**config.mk**
```make
export PLATFORM = ihp-sg13g2
export DESIGN_NAME = instr_mem_loader
export DESIGN_NICKNAME = d
export VERILOG_FILES = /design/src/rtl/instr_mem_loader_pkg.sv /design/src/rtl/instr_mem_loader.sv
export SDC_FILE = /design/constraint.sdc
export NUM_CORES = 1
export LEC_CHECK = 0
export ABC_AREA = 1
export ABC_CLOCK_PERIOD_IN_PS = 2350
export BUFFER_PORTS_ARGS = -buffer_cell sg13g2_buf_1
export CORE_ASPECT_RATIO = 0.6
export CORE_MARGIN = 20
export CORE_UTILIZATION = 39
export DETAILED_ROUTE_END_ITERATION = 16
export SLEW_MARGIN = 20
export SYNTH_ARGS = -nofsm -noshare
export SYNTH_HDL_FRONTEND = slang
export SYNTH_SLANG_ARGS = --single-unit
```
**constraint.sdc**
```tcl
create_clock -name clk -period 2.35 [get_ports clk]
set_input_delay 0.1175 -clock clk [delete_from_list [all_inputs] [get_ports clk]]
set_output_delay 0.1175 -clock clk [all_outputs]
set_load 0.02 [all_outputs]
```
**src/rtl/instr_mem_loader_pkg.sv**
```systemverilog
// Shared definitions for the instruction-memory loader: FSM state encoding
// and the width of the word-count field carried in the byte stream header.
package instr_mem_loader_pkg;

  localparam int LEN_W = 16;

  typedef enum logic [2:0] {
    IDLE   = 3'd0,
    LEN_LO = 3'd1,
    LEN_HI = 3'd2,
    DATA   = 3'd3,
    DONE   = 3'd4,
    ERR    = 3'd5
  } state_t;

endpackage

```
**src/rtl/instr_mem_loader.sv**
```systemverilog
// Streams a length-prefixed byte image into instruction memory as 32-bit
// little-endian words, holding the datapath in reset until the load completes.
module instr_mem_loader
  import instr_mem_loader_pkg::*;
#(
  parameter int ADDR_W = 6
) (
  input  logic              clk,
  input  logic              rst,
  input  logic              start,
  input  logic              in_valid,
  input  logic [7:0]        in_data,
  output logic              in_ready,
  output logic              mem_we,
  output logic [ADDR_W-1:0] mem_addr,
  output logic [31:0]       mem_wdata,
  output logic              cpu_rst_n,
  output logic              busy,
  output logic              done,
  output logic              err
);

  localparam logic [LEN_W:0] MAX_WORDS = (LEN_W + 1)'(1) << ADDR_W;

  state_t           state;
  logic [7:0]       len_lo;
  logic [LEN_W-1:0] len;
  logic [LEN_W-1:0] word_idx;
  logic [1:0]       byte_cnt;
  logic [23:0]      shreg;
  logic             accept;
  logic [LEN_W-1:0] len_in;

  assign accept   = in_valid && in_ready;
  assign len_in   = {in_data, len_lo};

  assign in_ready = (state == LEN_LO) || (state == LEN_HI) || (state == DATA);
  assign busy     = in_ready;
  assign done     = (state == DONE);
  assign err      = (state == ERR);
  // The final word is written during the first DONE cycle; release the core after it.
  assign cpu_rst_n = (state == DONE) && !mem_we;

  always_ff @(posedge clk or negedge rst) begin
    if (!rst) begin
      state     <= IDLE;
      len_lo    <= '0;
      len       <= '0;
      word_idx  <= '0;
      byte_cnt  <= '0;
      shreg     <= '0;
      mem_we    <= 1'b0;
      mem_addr  <= '0;
      mem_wdata <= '0;
    end else begin
      mem_we <= 1'b0;
      case (state)
        IDLE, DONE, ERR: begin
          if (start) begin
            state    <= LEN_LO;
            word_idx <= '0;
            byte_cnt <= '0;
          end
        end
        LEN_LO: begin
          if (accept) begin
            len_lo <= in_data;
            state  <= LEN_HI;
          end
        end
        LEN_HI: begin
          if (accept) begin
            len <= len_in;
            if (len_in == '0)
              state <= DONE;
            else if ({1'b0, len_in} > MAX_WORDS)
              state <= ERR;
            else
              state <= DATA;
          end
        end
        DATA: begin
          if (accept) begin
            byte_cnt <= byte_cnt + 2'd1;
            shreg    <= {in_data, shreg[23:8]};
            if (byte_cnt == 2'd3) begin
              mem_we    <= 1'b1;
              mem_addr  <= word_idx[ADDR_W-1:0];
              mem_wdata <= {in_data, shreg};
              word_idx  <= word_idx + 16'd1;
              if (word_idx + 16'd1 == len)
                state <= DONE;
            end
          end
        end
        default: state <= IDLE;
      endcase
    end
  end

endmodule

```
## Yosys cells after proc, flatten, opt, wreduce, memory -nomap -nowiden

Cells that the tools add are included.

- Mux-type cells: 19
- Equal/unequal tests: 13
- Reduce and logical (&&, ||, !) cells: 16
- Add/sub/neg operators: 2
- $lt $le $gt $ge: 1

Operator list:

| operator | count |
|---|---|
| $mux W16 | 3 |
| $pmux W16 S2 | 1 |
| $mux W3 | 8 |
| $add A16 B1 Y16 const B | 1 |
| $eq A16 B16 Y1 | 1 |
| $gt A16 B7 Y1 const B | 1 |
| $logic_not A16 Y1 | 1 |
| $pmux W3 S4 | 1 |
| $ne A2 B2 Y1 const B | 4 |
| $eq A3 B2 Y1 const B | 2 |
| $eq A3 B3 Y1 const B | 2 |
| $reduce_and A2 Y1 | 3 |
| $reduce_and A3 Y1 | 2 |
| $reduce_and A6 Y1 | 1 |
| $mux W2 | 2 |
| $ne A2 B1 Y1 const B | 2 |
| $pmux W2 S2 | 1 |
| $reduce_and A4 Y1 | 1 |
| $eq A3 B1 Y1 const B | 1 |
| $logic_not A3 Y1 | 1 |
| $mux W1 | 3 |
| $reduce_or A3 Y1 | 1 |
| $add A2 B1 Y2 const B | 1 |
| $eq A2 B2 Y1 const B | 1 |
| other kinds (4) | 6 |

- Bits of input ports: 12
- Register bits: 108

## Longest topological paths before layout

Gate-level depths: netlist of run 1.

- Word-level depth: 6
- Gate-level depth with buffers: 22
- Mapped depth without buffers: 21

## Least setup slack after synthesis of run 1

OpenSTA, ideal clock, no wires.

- Path kind: register to register
- From: reg word_idx[0]
- To: reg state[1]
- Arrival: 1.600 ns
- Stages on the path, launching flop included: 17
- Path buffers: 3
- Path slack: 0.631 ns
- Data required time: 2.231 ns
- Library setup time: 0.119 ns
- Cells stage by stage: dfrbpq_1 buf_8 nand3_1 buf_4 nor3_2 nand4_1 buf_4 nor3_2 nand3_1 nor3_2 xnor2_1 xor2_1 nand3_1 nand2_2 nand2_2 nand2_1 nand2_1

- Longest elaborated chain between the ends: 4

RTL lines:

| what | RTL line | RTL |
|---|---|---|
| start: declaration | instr_mem_loader.sv:28 | `logic [LEN_W-1:0] word_idx;` |
| start signal: assignment | instr_mem_loader.sv:90 | `word_idx <= word_idx + 16'd1;` |
| $add A16 B1 Y16 | instr_mem_loader.sv:91 | `if (word_idx + 16'd1 == len)` |
| $eq A16 B16 Y1 | instr_mem_loader.sv:91 |  |
| $ne A2 B1 Y1 (no source line) | -- |  |
| $reduce_and A6 Y1 (no source line) | -- |  |
| end signal: assignment | instr_mem_loader.sv:79 | `state <= DATA;` |
| end signal: assignment | instr_mem_loader.sv:92 | `state <= DONE;` |
| end signal: assignment | instr_mem_loader.sv:96 | `default: state <= IDLE;` |
| end: declaration | instr_mem_loader.sv:25 | `state_t state;` |

No other way between the ends.
A chain may end at the register's enable or synchronous reset.

## Worst setup path in the final report of run 1

Ends and elaborated chain as after synthesis.

==> results of run 1 <==
-- worst min-delay path by stage --
stage                  endpoint  slack, ns  depth (start not counted)
floorplan           byte_cnt[0]       0.21                          0
global placement    byte_cnt[1]       0.27                          2
detailed placement  byte_cnt[1]       0.28                          2
CTS                 byte_cnt[0]       0.07                          3
global route        byte_cnt[0]       0.09                          3
finish              byte_cnt[0]       0.07                          3
-- power groups by stage --
stage	clock (mW)	combinational [mW]	sequential (mW)
2_1_floorplan	0	0.516	3.36
3_3_place_gp	0	0.806	3.35
3_5_place_dp	0	0.833	3.36
4_1_cts	1.56	0.836	3.34
5_1_grt	1.63	0.942	3.37
6_report	1.54	0.827	3.33
-- registers in the layout, summed over array words and instances (netlist names) --
register	cells
len_lo	8
mem_addr	6
mem_we	1
word_idx	16
len	16
shreg	24
state	3
mem_wdata	32
byte_cnt	2
-- cell type report --
| type | count | area (um2) |
|---|---|---|
| Timing Repair Buffer | 104 | 757 |
| Clock buffer | 17 | 749 |
| Multi-Input combinational cell | 328 | 2900 |
| Clock inverter | 4 | 21.8 |
| Fill cell | 1228 | 11100 |
| Inverter | 56 | 305 |
| Sequential cell | 108 | 5290 |
-- worst min-delay path, stage by stage --
cell and delay [ns]:
buf_1 0.09, a21oi_1 0.09, a21oi_1 0.03
-- cell families (layout without fill, tap and decap cells) --
| kind of cell | Yosys count | count (layout) | synth area share [%] |
|---|---|---|---|
| DFF | 108 | 108 | 60.6 |
| and+or+nand+nor | 204 | 204 | 18.4 |
| AOI/OAI and AO/OA | 100 | 100 | 10.4 |
| buffers and inverters | 81 | 181 | 6.11 |
| xor gates and xnor gates | 14 | 14 | 2.33 |
| muxes | 10 | 10 | 2.08 |
-- metal layers --
layer / GRT usage, % / vias to the layer above / share of wire (%)
Metal2: 13.4 / 1674 / 49
Metal4: 0 / 4 / 1.7
Metal5: 0 / - / 0.19
Metal1: - / 1946 / -
Metal3: 10.7 / 46 / 49
-- timing repair --
action | 4_1_cts | 5_1_grt
hold buffers | 0 | 0
setup buffers | 0 | 1
endpoints found under the setup margin | 0 | 3
-- cells in the mapped netlist (all sizes together) --
master | n | area, um2
nand4 | 6 | 65.3
nor2 | 47 | 341
a21o | 1 | 12.7
o21ai | 64 | 581
dfrbpq | 108 | 5290
nor3 | 10 | 112
nand2 | 115 | 849
buf | 25 | 229
and2 | 1 | 9.07
xor2 | 6 | 87.1
inv | 56 | 305
mux2 | 10 | 181
xnor2 | 8 | 116
nand2b | 3 | 27.2
a21oi | 35 | 318
nor4 | 1 | 10.9
nand3 | 19 | 172
nor2b | 2 | 21.8
-- stage by stage --
stage,setup slack (ns),cell area (um2),hold WS [ns]
2_1_floorplan,0.631,8730,0.215
3_3_place_gp,0.405,9250,0.271
3_5_place_dp,0.196,9250,0.280
4_1_cts,0.180,10000,0.0681
5_1_grt,0.138,10000,0.0892
6_report,0.360,10000,0.0669
==> results.md, run 1 <==
* Outcome: complete, but fails checks
* Failing checks: fanout limit
* Port Buffers at 55
* Crit path max-delay family: simple AND/OR/NAND/NOR gates
* # setup viols final at 0
* Comb power frac at 14.5%
* Tap cells at 0
* Clock latency on the worst-skew pair at 0.30 ns
* Nets at 627
* Critical Path Stages at 13
* Synthesized area at 0.00873 mm2
* Internal power at 4.47 mW
* Placed insts at 595
* Post-Syn Nets at 529
* Post-synthesis sequential area ratio at 60.6%
* Commonest non-fill, non-tap cell in the layout: nand2_1
* Synth-to-Final Area Change at 14.9%
* Ratio of final minimum period to clock period at 84.7%
* Peak Freq at 502 MHz
* Worst rel slew slack at 87.4%
* Placer's final routability congestion estimate at 0.501
* Ports at 56
* Yosys warns at 1
* Reg2Reg Setup Slack at 0.36 ns
* Worst reg2reg path startpoint: word_idx[0]
* Hold_sp: in_valid
* Startpoint Class: flop
* Clock power frac at 27.1%
* First-pass GRT wire length at 24900 um
* Core Rows at 29
* Max VDD drop at 6430 uV
* P_sw at 1.23 mW
* First DRT Iteration DRCs at 197
* Clk buf depth at 2
* Fin cells at 617
* Root buf cell: buf_8
* Worst-path clk slew at 0.03 ns
* Max Transition Viols Final at 0
* Final ANT Viol Nets at 0
* Clock Sinks at 108
* Wirelength, routed at 15400 um
* Gr ovfl total at 0
* Largest net degree at the start of global routing at 17
* Overall Power at 5.70 mW
* Worst Setup End Kind: flop
* Crit path capture: state[1]
* Num CTS Buffers at 17
* Die W at 233 um
* Slowest cell delay on critical path at 0.25 ns
* Sequential share of power at 58.4%
* Peak fanout along the critical path at 7
* H-tree level count at 4
* Iteration count of the initial detailed-routing pass at 4
* Critical Path AT at 2.18 ns
* Share of layout cells above drive strength 1 at 4.21%
* Maxcap violations at 0
* Hold WC Path Type: in2reg
* Post-CTS Resized at 0
* Most frequent cells in the layout: 111 x nand2_1, 108 x dfrbpq_1, 103 x buf_1
* Setup TNS at 0 ns
* # diodes at 0
* Critical Path RT at 2.54 ns
* Vias at 3670
* Worst-margin pin slew at 0.317 ns
* R2R cell count at 13
* Vias in the first global route at 3952
* Core Area at 0.0212 mm2
* Netlist cell types at 23
* Drt wl/cell at 25.0 um
* Initial Util at 41.3%
* WL Metal2 at 7590 um
* Overall routing resource usage at 5.96%
* Initial antenna violation count at 0
* Final Core Density at 47.4%
* Metal3 WL at 7520 um
* Final HPWL DP at 12200 um
* WP buf/inv at 0
* RSZ-0062 raised after global routing: no
* Syn Area/Cell at 16.9 um2
* # DRC at 0
* Die height at 156 um
* Final min period at 1.99 ns
* Sw Share at 21.6%
* DR WL Metal4 at 266 um
* Vias per cell at 5.95
* Pwr Density at 569 mW/mm2
* RR Endpoint: state[1]
* Crit path from: word_idx[0]
* Hold Fails Final Rpt at 0
* Worst path cell trace: nand3_1 > nor3_2 > nand4_1 > nor3_2 > nand3_1 > nor3_2 > xnor2_1 > xor2_1 > nand3_1 > nand2_2 > nand2_2 > nand2_1 > nand2_1
* Seq cells post-synth at 108
* Clock Skews at 0.00776 ns
* Critical path's slowest cell: dfrbpq_1
* CP Class: reg2reg
* Post-Syn Instances at 517
* Die area at 0.0363 mm2
* Leak pwr at 749 nW
* CTS tree: done
* Max-fanout violation count at 1
No activity file was read; power rests on OpenSTA's default activity.
==> run 2: changes to the inputs <==
--- a/config.mk
+++ b/config.mk
@@ -6,7 +6,7 @@
 export NUM_CORES = 1
 export LEC_CHECK = 0
 export ABC_AREA = 1
-export ABC_CLOCK_PERIOD_IN_PS = 2350
+export ABC_CLOCK_PERIOD_IN_PS = 1900
 export BUFFER_PORTS_ARGS = -buffer_cell sg13g2_buf_1
 export CORE_ASPECT_RATIO = 0.6
 export CORE_MARGIN = 20
==> constraint.sdc (replaced) <==
create_clock -name clk -period 1.9 [get_ports clk]
set_input_delay 0.095 -clock clk [delete_from_list [all_inputs] [get_ports clk]]
set_output_delay 0.095 -clock clk [all_outputs]
set_load 0.02 [all_outputs]
==> run 2 against run 1 <==
The flow finishes with violations (fanout limit, setup timing). Setup slack lost 0.40 ns. Clock skew shrank 0.0039 ns. Sequential power grew 24%. Via count grew 2.8%. Power grew 24%. Design area grew 2.6%. Critical endpoint unchanged. Largest power group unchanged.
==> results.md, run 2 (synthesized netlist as in run 1, its figures left out) <==
* Worst Setup End Kind: flop (unchanged)
* Largest net degree at the start of global routing at 17 (unchanged)
* CP Class: reg2reg (unchanged)
* Clock Sinks at 108 (unchanged)
* Worst-margin pin slew at 0.245 ns (was 0.317 ns)
* Port Buffers at 55 (unchanged)
* Root buf cell: buf_8 (unchanged)
* # diodes at 0 (unchanged)
* Vias at 3773 (was 3670)
* Worst-path clk slew at 0.03 ns (about the same)
* First DRT Iteration DRCs at 194 (was 197)
* Max-fanout violation count at 1 (unchanged)
* Biggest regs: mem_wdata x32, shreg x24 (unchanged)
* Critical path's slowest cell: dfrbpq_2 (was dfrbpq_1)
* Max reg flops at 32 (unchanged)
* Clock latency on the worst-skew pair at 0.30 ns (about the same)
* Final Core Density at 48.7% (was 47.4%)
* Placer's final routability congestion estimate at 0.501 (about the same)
* Die W at 233 um (unchanged)
* Vias per cell at 5.90 (was 5.95)
* First-pass GRT wire length at 25300 um (was 24900 um)
* Ports at 56 (unchanged)
* Startpoint Class: flop (unchanged)
* Overall Power at 7.09 mW (was 5.70 mW)
* Overall routing resource usage at 6.01% (was 5.96%)
* Pwr Density at 689 mW/mm2 (was 569 mW/mm2)
* WHS at 0.0713 ns (was 0.0669 ns)
* Leak pwr at 740 nW (was 749 nW)
* Largest Register: mem_wdata (unchanged)
* Placed instance area at 0.00937 mm2 (was 0.00925 mm2)
* Initial Util at 41.3% (unchanged)
* Num CTS Buffers at 17 (unchanged)
* Final WS setup at -0.0362 ns (was 0.360 ns)
* Drt wl/cell at 24.9 um (was 25.0 um)
* Critical Path RT at 2.08 ns (was 2.54 ns)
* Die area at 0.0363 mm2 (unchanged)
* Clock Skews at 0.00383 ns (was 0.00776 ns)
* CTS tree: done (unchanged)
* Core Rows at 29 (unchanged)
* # DRC at 0 (unchanged)
* Clk buf depth at 2 (unchanged)
* Iteration count of the initial detailed-routing pass at 4 (unchanged)
* Wirelength, routed at 15900 um (was 15400 um)
* Tap cells at 0 (unchanged)
* Setup TNS at -0.100 ns (was 0 ns)
* Vias in the first global route at 3929 (was 3952)
* Worst path cell trace: nand3_1 > nor3_2 > nand4_1 > nor3_2 > nand3_1 > nor3_2 > nand3_1 > nand2_2 > nand2_2 > nand2_2 > nand3_1 > nand2_2 > nand2_2 > nand2_2 > nand2_2 (was nand3_1 > nor3_2 > nand4_1 > nor3_2 > nand3_1 > nor3_2 > xnor2_1 > xor2_1 > nand3_1 > nand2_2 > nand2_2 > nand2_1 > nand2_1)
* Max VDD drop at 7690 uV (was 6430 uV)
* Failing checks: fanout limit, setup timing (was fanout limit)
* RSZ-0062 raised after global routing: yes (was no)
* Core Area at 0.0212 mm2 (unchanged)
* Final min period at 1.94 ns (was 1.99 ns)
* Maxcap violations at 0 (unchanged)
* Peak fanout along the critical path at 4 (was 7)
* Ratio of final minimum period to clock period at 102% (was 84.7%)
* Max Transition Viols Final at 0 (unchanged)
* Placed insts at 605 (was 595)
* Share of layout cells above drive strength 1 at 8.29% (was 4.21%)
* Worst rel slew slack at 90.2% (was 87.4%)
* Synth-to-Final Area Change at 17.9% (was 14.9%)
* Peak Freq at 516 MHz (was 502 MHz)
* Hold Fails Final Rpt at 0 (unchanged)
* H-tree level count at 4 (unchanged)
* Nets at 649 (was 627)
* Die height at 156 um (unchanged)
* Slowest cell delay on critical path at 0.19 ns (was 0.25 ns)
* Pre-CTS WS at -0.0452 ns (was 0.196 ns)
* Initial antenna violation count at 0 (unchanged)
* Final HPWL DP at 12200 um (about the same)
* Most frequent cells in the layout: 113 x buf_1, 105 x dfrbpq_1, 101 x nand2_1 (was 111 x nand2_1, 108 x dfrbpq_1, 103 x buf_1)
* Fin cells at 639 (was 617)
* Commonest non-fill, non-tap cell in the layout: buf_1 (was nand2_1)
* # setup viols final at 3 (was 0)
* Design area at 0.0103 mm2 (was 0.0100 mm2)
* Gr ovfl total at 0 (unchanged)
* Hold WC Path Type: in2reg (unchanged)
* CP most frequent cell: nand2_2
* Critical Path AT at 2.12 ns (was 2.18 ns)
* Outcome: complete, but fails checks (unchanged)
* Final ANT Viol Nets at 0 (unchanged)
run 2: cell count changes in the layout (fill, tap and decap cells not counted), moves of 3 or more:
cell / delta
nand2_1: -10
dfrbpq_2: +3
nand2_2: +10
dfrbpq_1: -3
buf_1: +10
buf_2: +9
run 2: critical path, delay by kind of cell (launching register included):
kind          cells  cell delay [ns]
flops             1             0.19
simple gates     15             1.62
run 2: final timing paths:
check | from | endpoint | slack [ns] | cells past startpoint
setup reg to reg | word_idx[1] | state[1] | -0.04 | 15
hold reg to reg | byte_cnt[1] | byte_cnt[1] | 0.29 | 2
hold / removal | in_data[1] | mem_wdata[25] | 0.07 | 3
min in group asynchronous | rst | word_idx[7] | 0.16 | 1
setup / recovery | word_idx[1] | state[1] | -0.04 | 15
max in group asynchronous | rst | state[0] | 1.05 | 4
run 2: timing repair:
| item | in CTS | in global routing |
|---|---|---|
| pin swaps | 3 | 10 |
| gates resized for setup | 3 | 15 |
| setup buffers | 9 | 4 |
| hold buffers | 0 | 0 |
| setup endpoints to repair | 3 | 3 |
run 2: power by group:
| group | switching, mW | internal, mW |
|---|---|---|
| sequential | 0.231 | 3.89 |
| clock | 0.643 | 1.27 |
| combinational | 0.668 | 0.388 |
| total | 1.54 | 5.55 |
run 2: area by class of cell:
| type | instances | area (um2) |
|---|---|---|
| timing repair buffer | 126 | 973 |
| clock buffer | 17 | 749 |
| clock inverter | 4 | 21.8 |
| multi-input combinational | 328 | 2940 |
| sequential | 108 | 5300 |
| fill | 1214 | 10900 |
| inverter | 56 | 307 |
run 2: metal layers:
metal   GRT usage, %  share of wire [%]  up-vias  wire length (um)
Metal1             -                  -     1995                 -
Metal2          13.7                 49     1716              7790
Metal3          10.6                 49       59              7750
Metal4        0.0615                2.0        3               315
Metal5             0               0.19        -                30
==> run 3: changes to the inputs <==
--- a/config.mk
+++ b/config.mk
@@ -9,7 +9,6 @@
 export ABC_CLOCK_PERIOD_IN_PS = 1900
 export BUFFER_PORTS_ARGS = -buffer_cell sg13g2_buf_1
 export CORE_ASPECT_RATIO = 0.6
-export CORE_MARGIN = 20
 export CORE_UTILIZATION = 39
 export DETAILED_ROUTE_END_ITERATION = 16
 export SLEW_MARGIN = 20
==> run 3 against run 2 <==
The flow finishes with violations (fanout limit). Clock-buffer cell count did not move. Die area fell by 5.3%. Critical path depth did not move. Global-route usage rose by 0.24 points. Largest power group unchanged.
==> results.md, run 3 (synthesized netlist as in run 1, its figures left out) <==
* Outcome: complete, but fails checks (unchanged)
* Failing checks: fanout limit (was fanout limit, setup timing)
* Initial antenna violation count at 0 (unchanged)
* Vias in the first global route at 3888 (was 3929)
* Fin cells at 634 (was 639)
* R2R cell count at 15 (unchanged)
* Critical path's slowest cell: dfrbpq_2 (unchanged)
* Max Transition Viols Final at 0 (unchanged)
* H-tree level count at 4 (unchanged)
* CP Class: reg2reg (unchanged)
* Tap cells at 0 (unchanged)
* Maxcap violations at 0 (unchanged)
* Placed insts at 608 (was 605)
* Pwr Density at 693 mW/mm2 (was 689 mW/mm2)
* Num CTS Buffers at 17 (unchanged)
* Ratio of final minimum period to clock period at 98.0% (was 102%)
* Peak fanout along the critical path at 4 (unchanged)
* Wirelength, routed at 15500 um (was 15900 um)
* Vias per cell at 5.89 (was 5.90)
* Max VDD drop at 7090 uV (was 7690 uV)
* Metal2 Use GR at 14.1% (was 13.7%)
* Drt wl/cell at 24.4 um (was 24.9 um)
* Max reg flops at 32 (unchanged)
* Reg2Reg Setup Slack at 0.04 ns (was -0.04 ns)
* WHS at 0.0551 ns (was 0.0713 ns)
* Overall routing resource usage at 6.24% (was 6.01%)
* Vias at 3736 (was 3773)
* Clock Sinks at 108 (unchanged)
* Placer's final routability congestion estimate at 0.503 (was 0.501)
* Root buf cell: buf_8 (unchanged)
* Nets at 644 (was 649)
* Final ANT Viol Nets at 0 (unchanged)
* Die W at 228 um (was 233 um)
* Worst-path clk slew at 0.03 ns (about the same)
* CTS tree: done (unchanged)
* Worst rel slew slack at 90.2% (about the same)
* Initial Util at 40.0% (was 41.3%)
* Worst Setup End Kind: flop (unchanged)
* Setup TNS at 0 ns (was -0.100 ns)
* Core Rows at 30 (was 29)
* Die height at 151 um (was 156 um)
* Slowest cell delay on critical path at 0.20 ns (was 0.19 ns)
* RR Endpoint: state[2] (was state[1])
* Clock latency on the worst-skew pair at 0.30 ns (about the same)
* Critical Path AT at 2.04 ns (was 2.12 ns)
* Hold WC Path Type: in2reg (unchanged)
* GR Util Metal4 at 0% (was 0.0615%)
* Clk buf depth at 2 (unchanged)
* Placed instance area at 0.00937 mm2 (about the same)
* Commonest non-fill, non-tap cell in the layout: buf_1 (unchanged)
* Die area at 0.0344 mm2 (was 0.0363 mm2)
* Gr ovfl total at 0 (unchanged)
* Largest Register: mem_wdata (unchanged)
* Biggest regs: mem_wdata x32, shreg x24 (unchanged)
* Worst-margin pin slew at 0.247 ns (was 0.245 ns)
* Final WS setup at 0.0371 ns (was -0.0362 ns)
* Leak pwr at 779 nW (was 740 nW)
* Pre-CTS WS at -0.0463 ns (was -0.0452 ns)
* # DRC at 0 (unchanged)
* Final min period at 1.86 ns (was 1.94 ns)
* Clock Skews at 0.00516 ns (was 0.00383 ns)
* # setup viols final at 0 (was 3)
* CP most frequent cell: nand3_1 (was nand2_2)
* Most frequent cells in the layout: 114 x buf_1, 106 x nand2_1, 106 x dfrbpq_1 (was 113 x buf_1, 105 x dfrbpq_1, 101 x nand2_1)
* Final Core Density at 46.8% (was 48.7%)
* First-pass GRT wire length at 24500 um (was 25300 um)
* Peak Freq at 537 MHz (was 516 MHz)
* RSZ-0062 raised after global routing: yes (unchanged)
* # diodes at 0 (unchanged)
* Worst reg2reg path startpoint: word_idx[0] (was word_idx[1])
* WP buf/inv at 1 (was 0)
* Share of layout cells above drive strength 1 at 6.62% (was 8.29%)
* Final HPWL DP at 12100 um (was 12200 um)
* Hold Fails Final Rpt at 0 (unchanged)
* Hold buffer count at cts at 0 (unchanged)
* Largest net degree at the start of global routing at 17 (unchanged)
* Core Area at 0.0218 mm2 (was 0.0212 mm2)
* Layer with the highest usage: Metal2 (unchanged)
* Port Buffers at 55 (unchanged)
* Hold path endpoint: byte_cnt[0] (was mem_wdata[25])
* Startpoint Class: flop (unchanged)
* Worst Hold Depth at 3 (unchanged)
* Overall Power at 7.07 mW (was 7.09 mW)
* Max-fanout violation count at 1 (unchanged)
* Metal3 Use GR at 11.2% (was 10.6%)
* Worst path cell trace: nand3_1 > nor3_2 > nand4_1 > nor3_2 > nand3_1 > nor3_2 > nand3_1 > buf_1 > nand3_1 > nand2_1 > nand3_1 > nand2_2 > nand2_2 > nand2_2 > nand2_1 (was nand3_1 > nor3_2 > nand4_1 > nor3_2 > nand3_1 > nor3_2 > nand3_1 > nand2_2 > nand2_2 > nand2_2 > nand3_1 > nand2_2 > nand2_2 > nand2_2 > nand2_2)
* Hold_sp: in_valid (was in_data[1])
* # fillers at 1291 (was 1214)
* Synth-to-Final Area Change at 16.9% (was 17.9%)
* Critical Path RT at 2.07 ns (was 2.08 ns)
* Crit path max-delay family: simple AND/OR/NAND/NOR gates (unchanged)
* Design area at 0.0102 mm2 (was 0.0103 mm2)
* Iteration count of the initial detailed-routing pass at 4 (unchanged)
* Ports at 56 (unchanged)
* First DRT Iteration DRCs at 182 (was 194)
## run 3: metal layers
metal,wire length (um),vias up
Metal5,0,-
Metal4,329,0
Metal3,7700,71
Metal2,7460,1685
Metal1,-,1980
## run 3: worst reg2reg max path, stage delays in order (launching register included)
cell	delay [ns]
dfrbpq_2	0.20
nand3_1	0.12
nor3_2	0.10
nand4_1	0.16
nor3_2	0.13
nand3_1	0.16
nor3_2	0.17
nand3_1	0.17
buf_1	0.11
nand3_1	0.05
nand2_1	0.06
nand3_1	0.06
nand2_2	0.09
nand2_2	0.08
nand2_2	0.05
nand2_1	0.03
## run 3: power by group
group	switching (mW)	internal, mW
Sequential	0.233	3.89
Clock	0.634	1.27
Combinational	0.669	0.379
## run 3: layout make-up
class                   count  area [um2]  area share, %
clock buffers              17         749           7.34
clock inverters             4        21.8          0.213
inverters                  56         308           3.02
multi-input cells         328        2930           28.7
flip-flops and latches    108        5290           51.9
repair buffers            121         905           8.87
## run 3: timing repair
item                       in CTS  in global routing
gates resized for setup         2                  9
pin swaps                       4                  9
cloned                          0                  0
setup buffers                   3                  2
setup endpoints to repair       3                  3
## run 3: worst max path at each step
stage                startpoint  endpoint  cells after the start
floorplan           word_idx[0]  state[1]                     16
global placement    word_idx[1]  state[1]                     13
detailed placement  word_idx[0]  state[2]                     15
CTS                 word_idx[1]  state[1]                     16
global route        word_idx[0]  state[1]                     15
finish              word_idx[0]  state[2]                     15
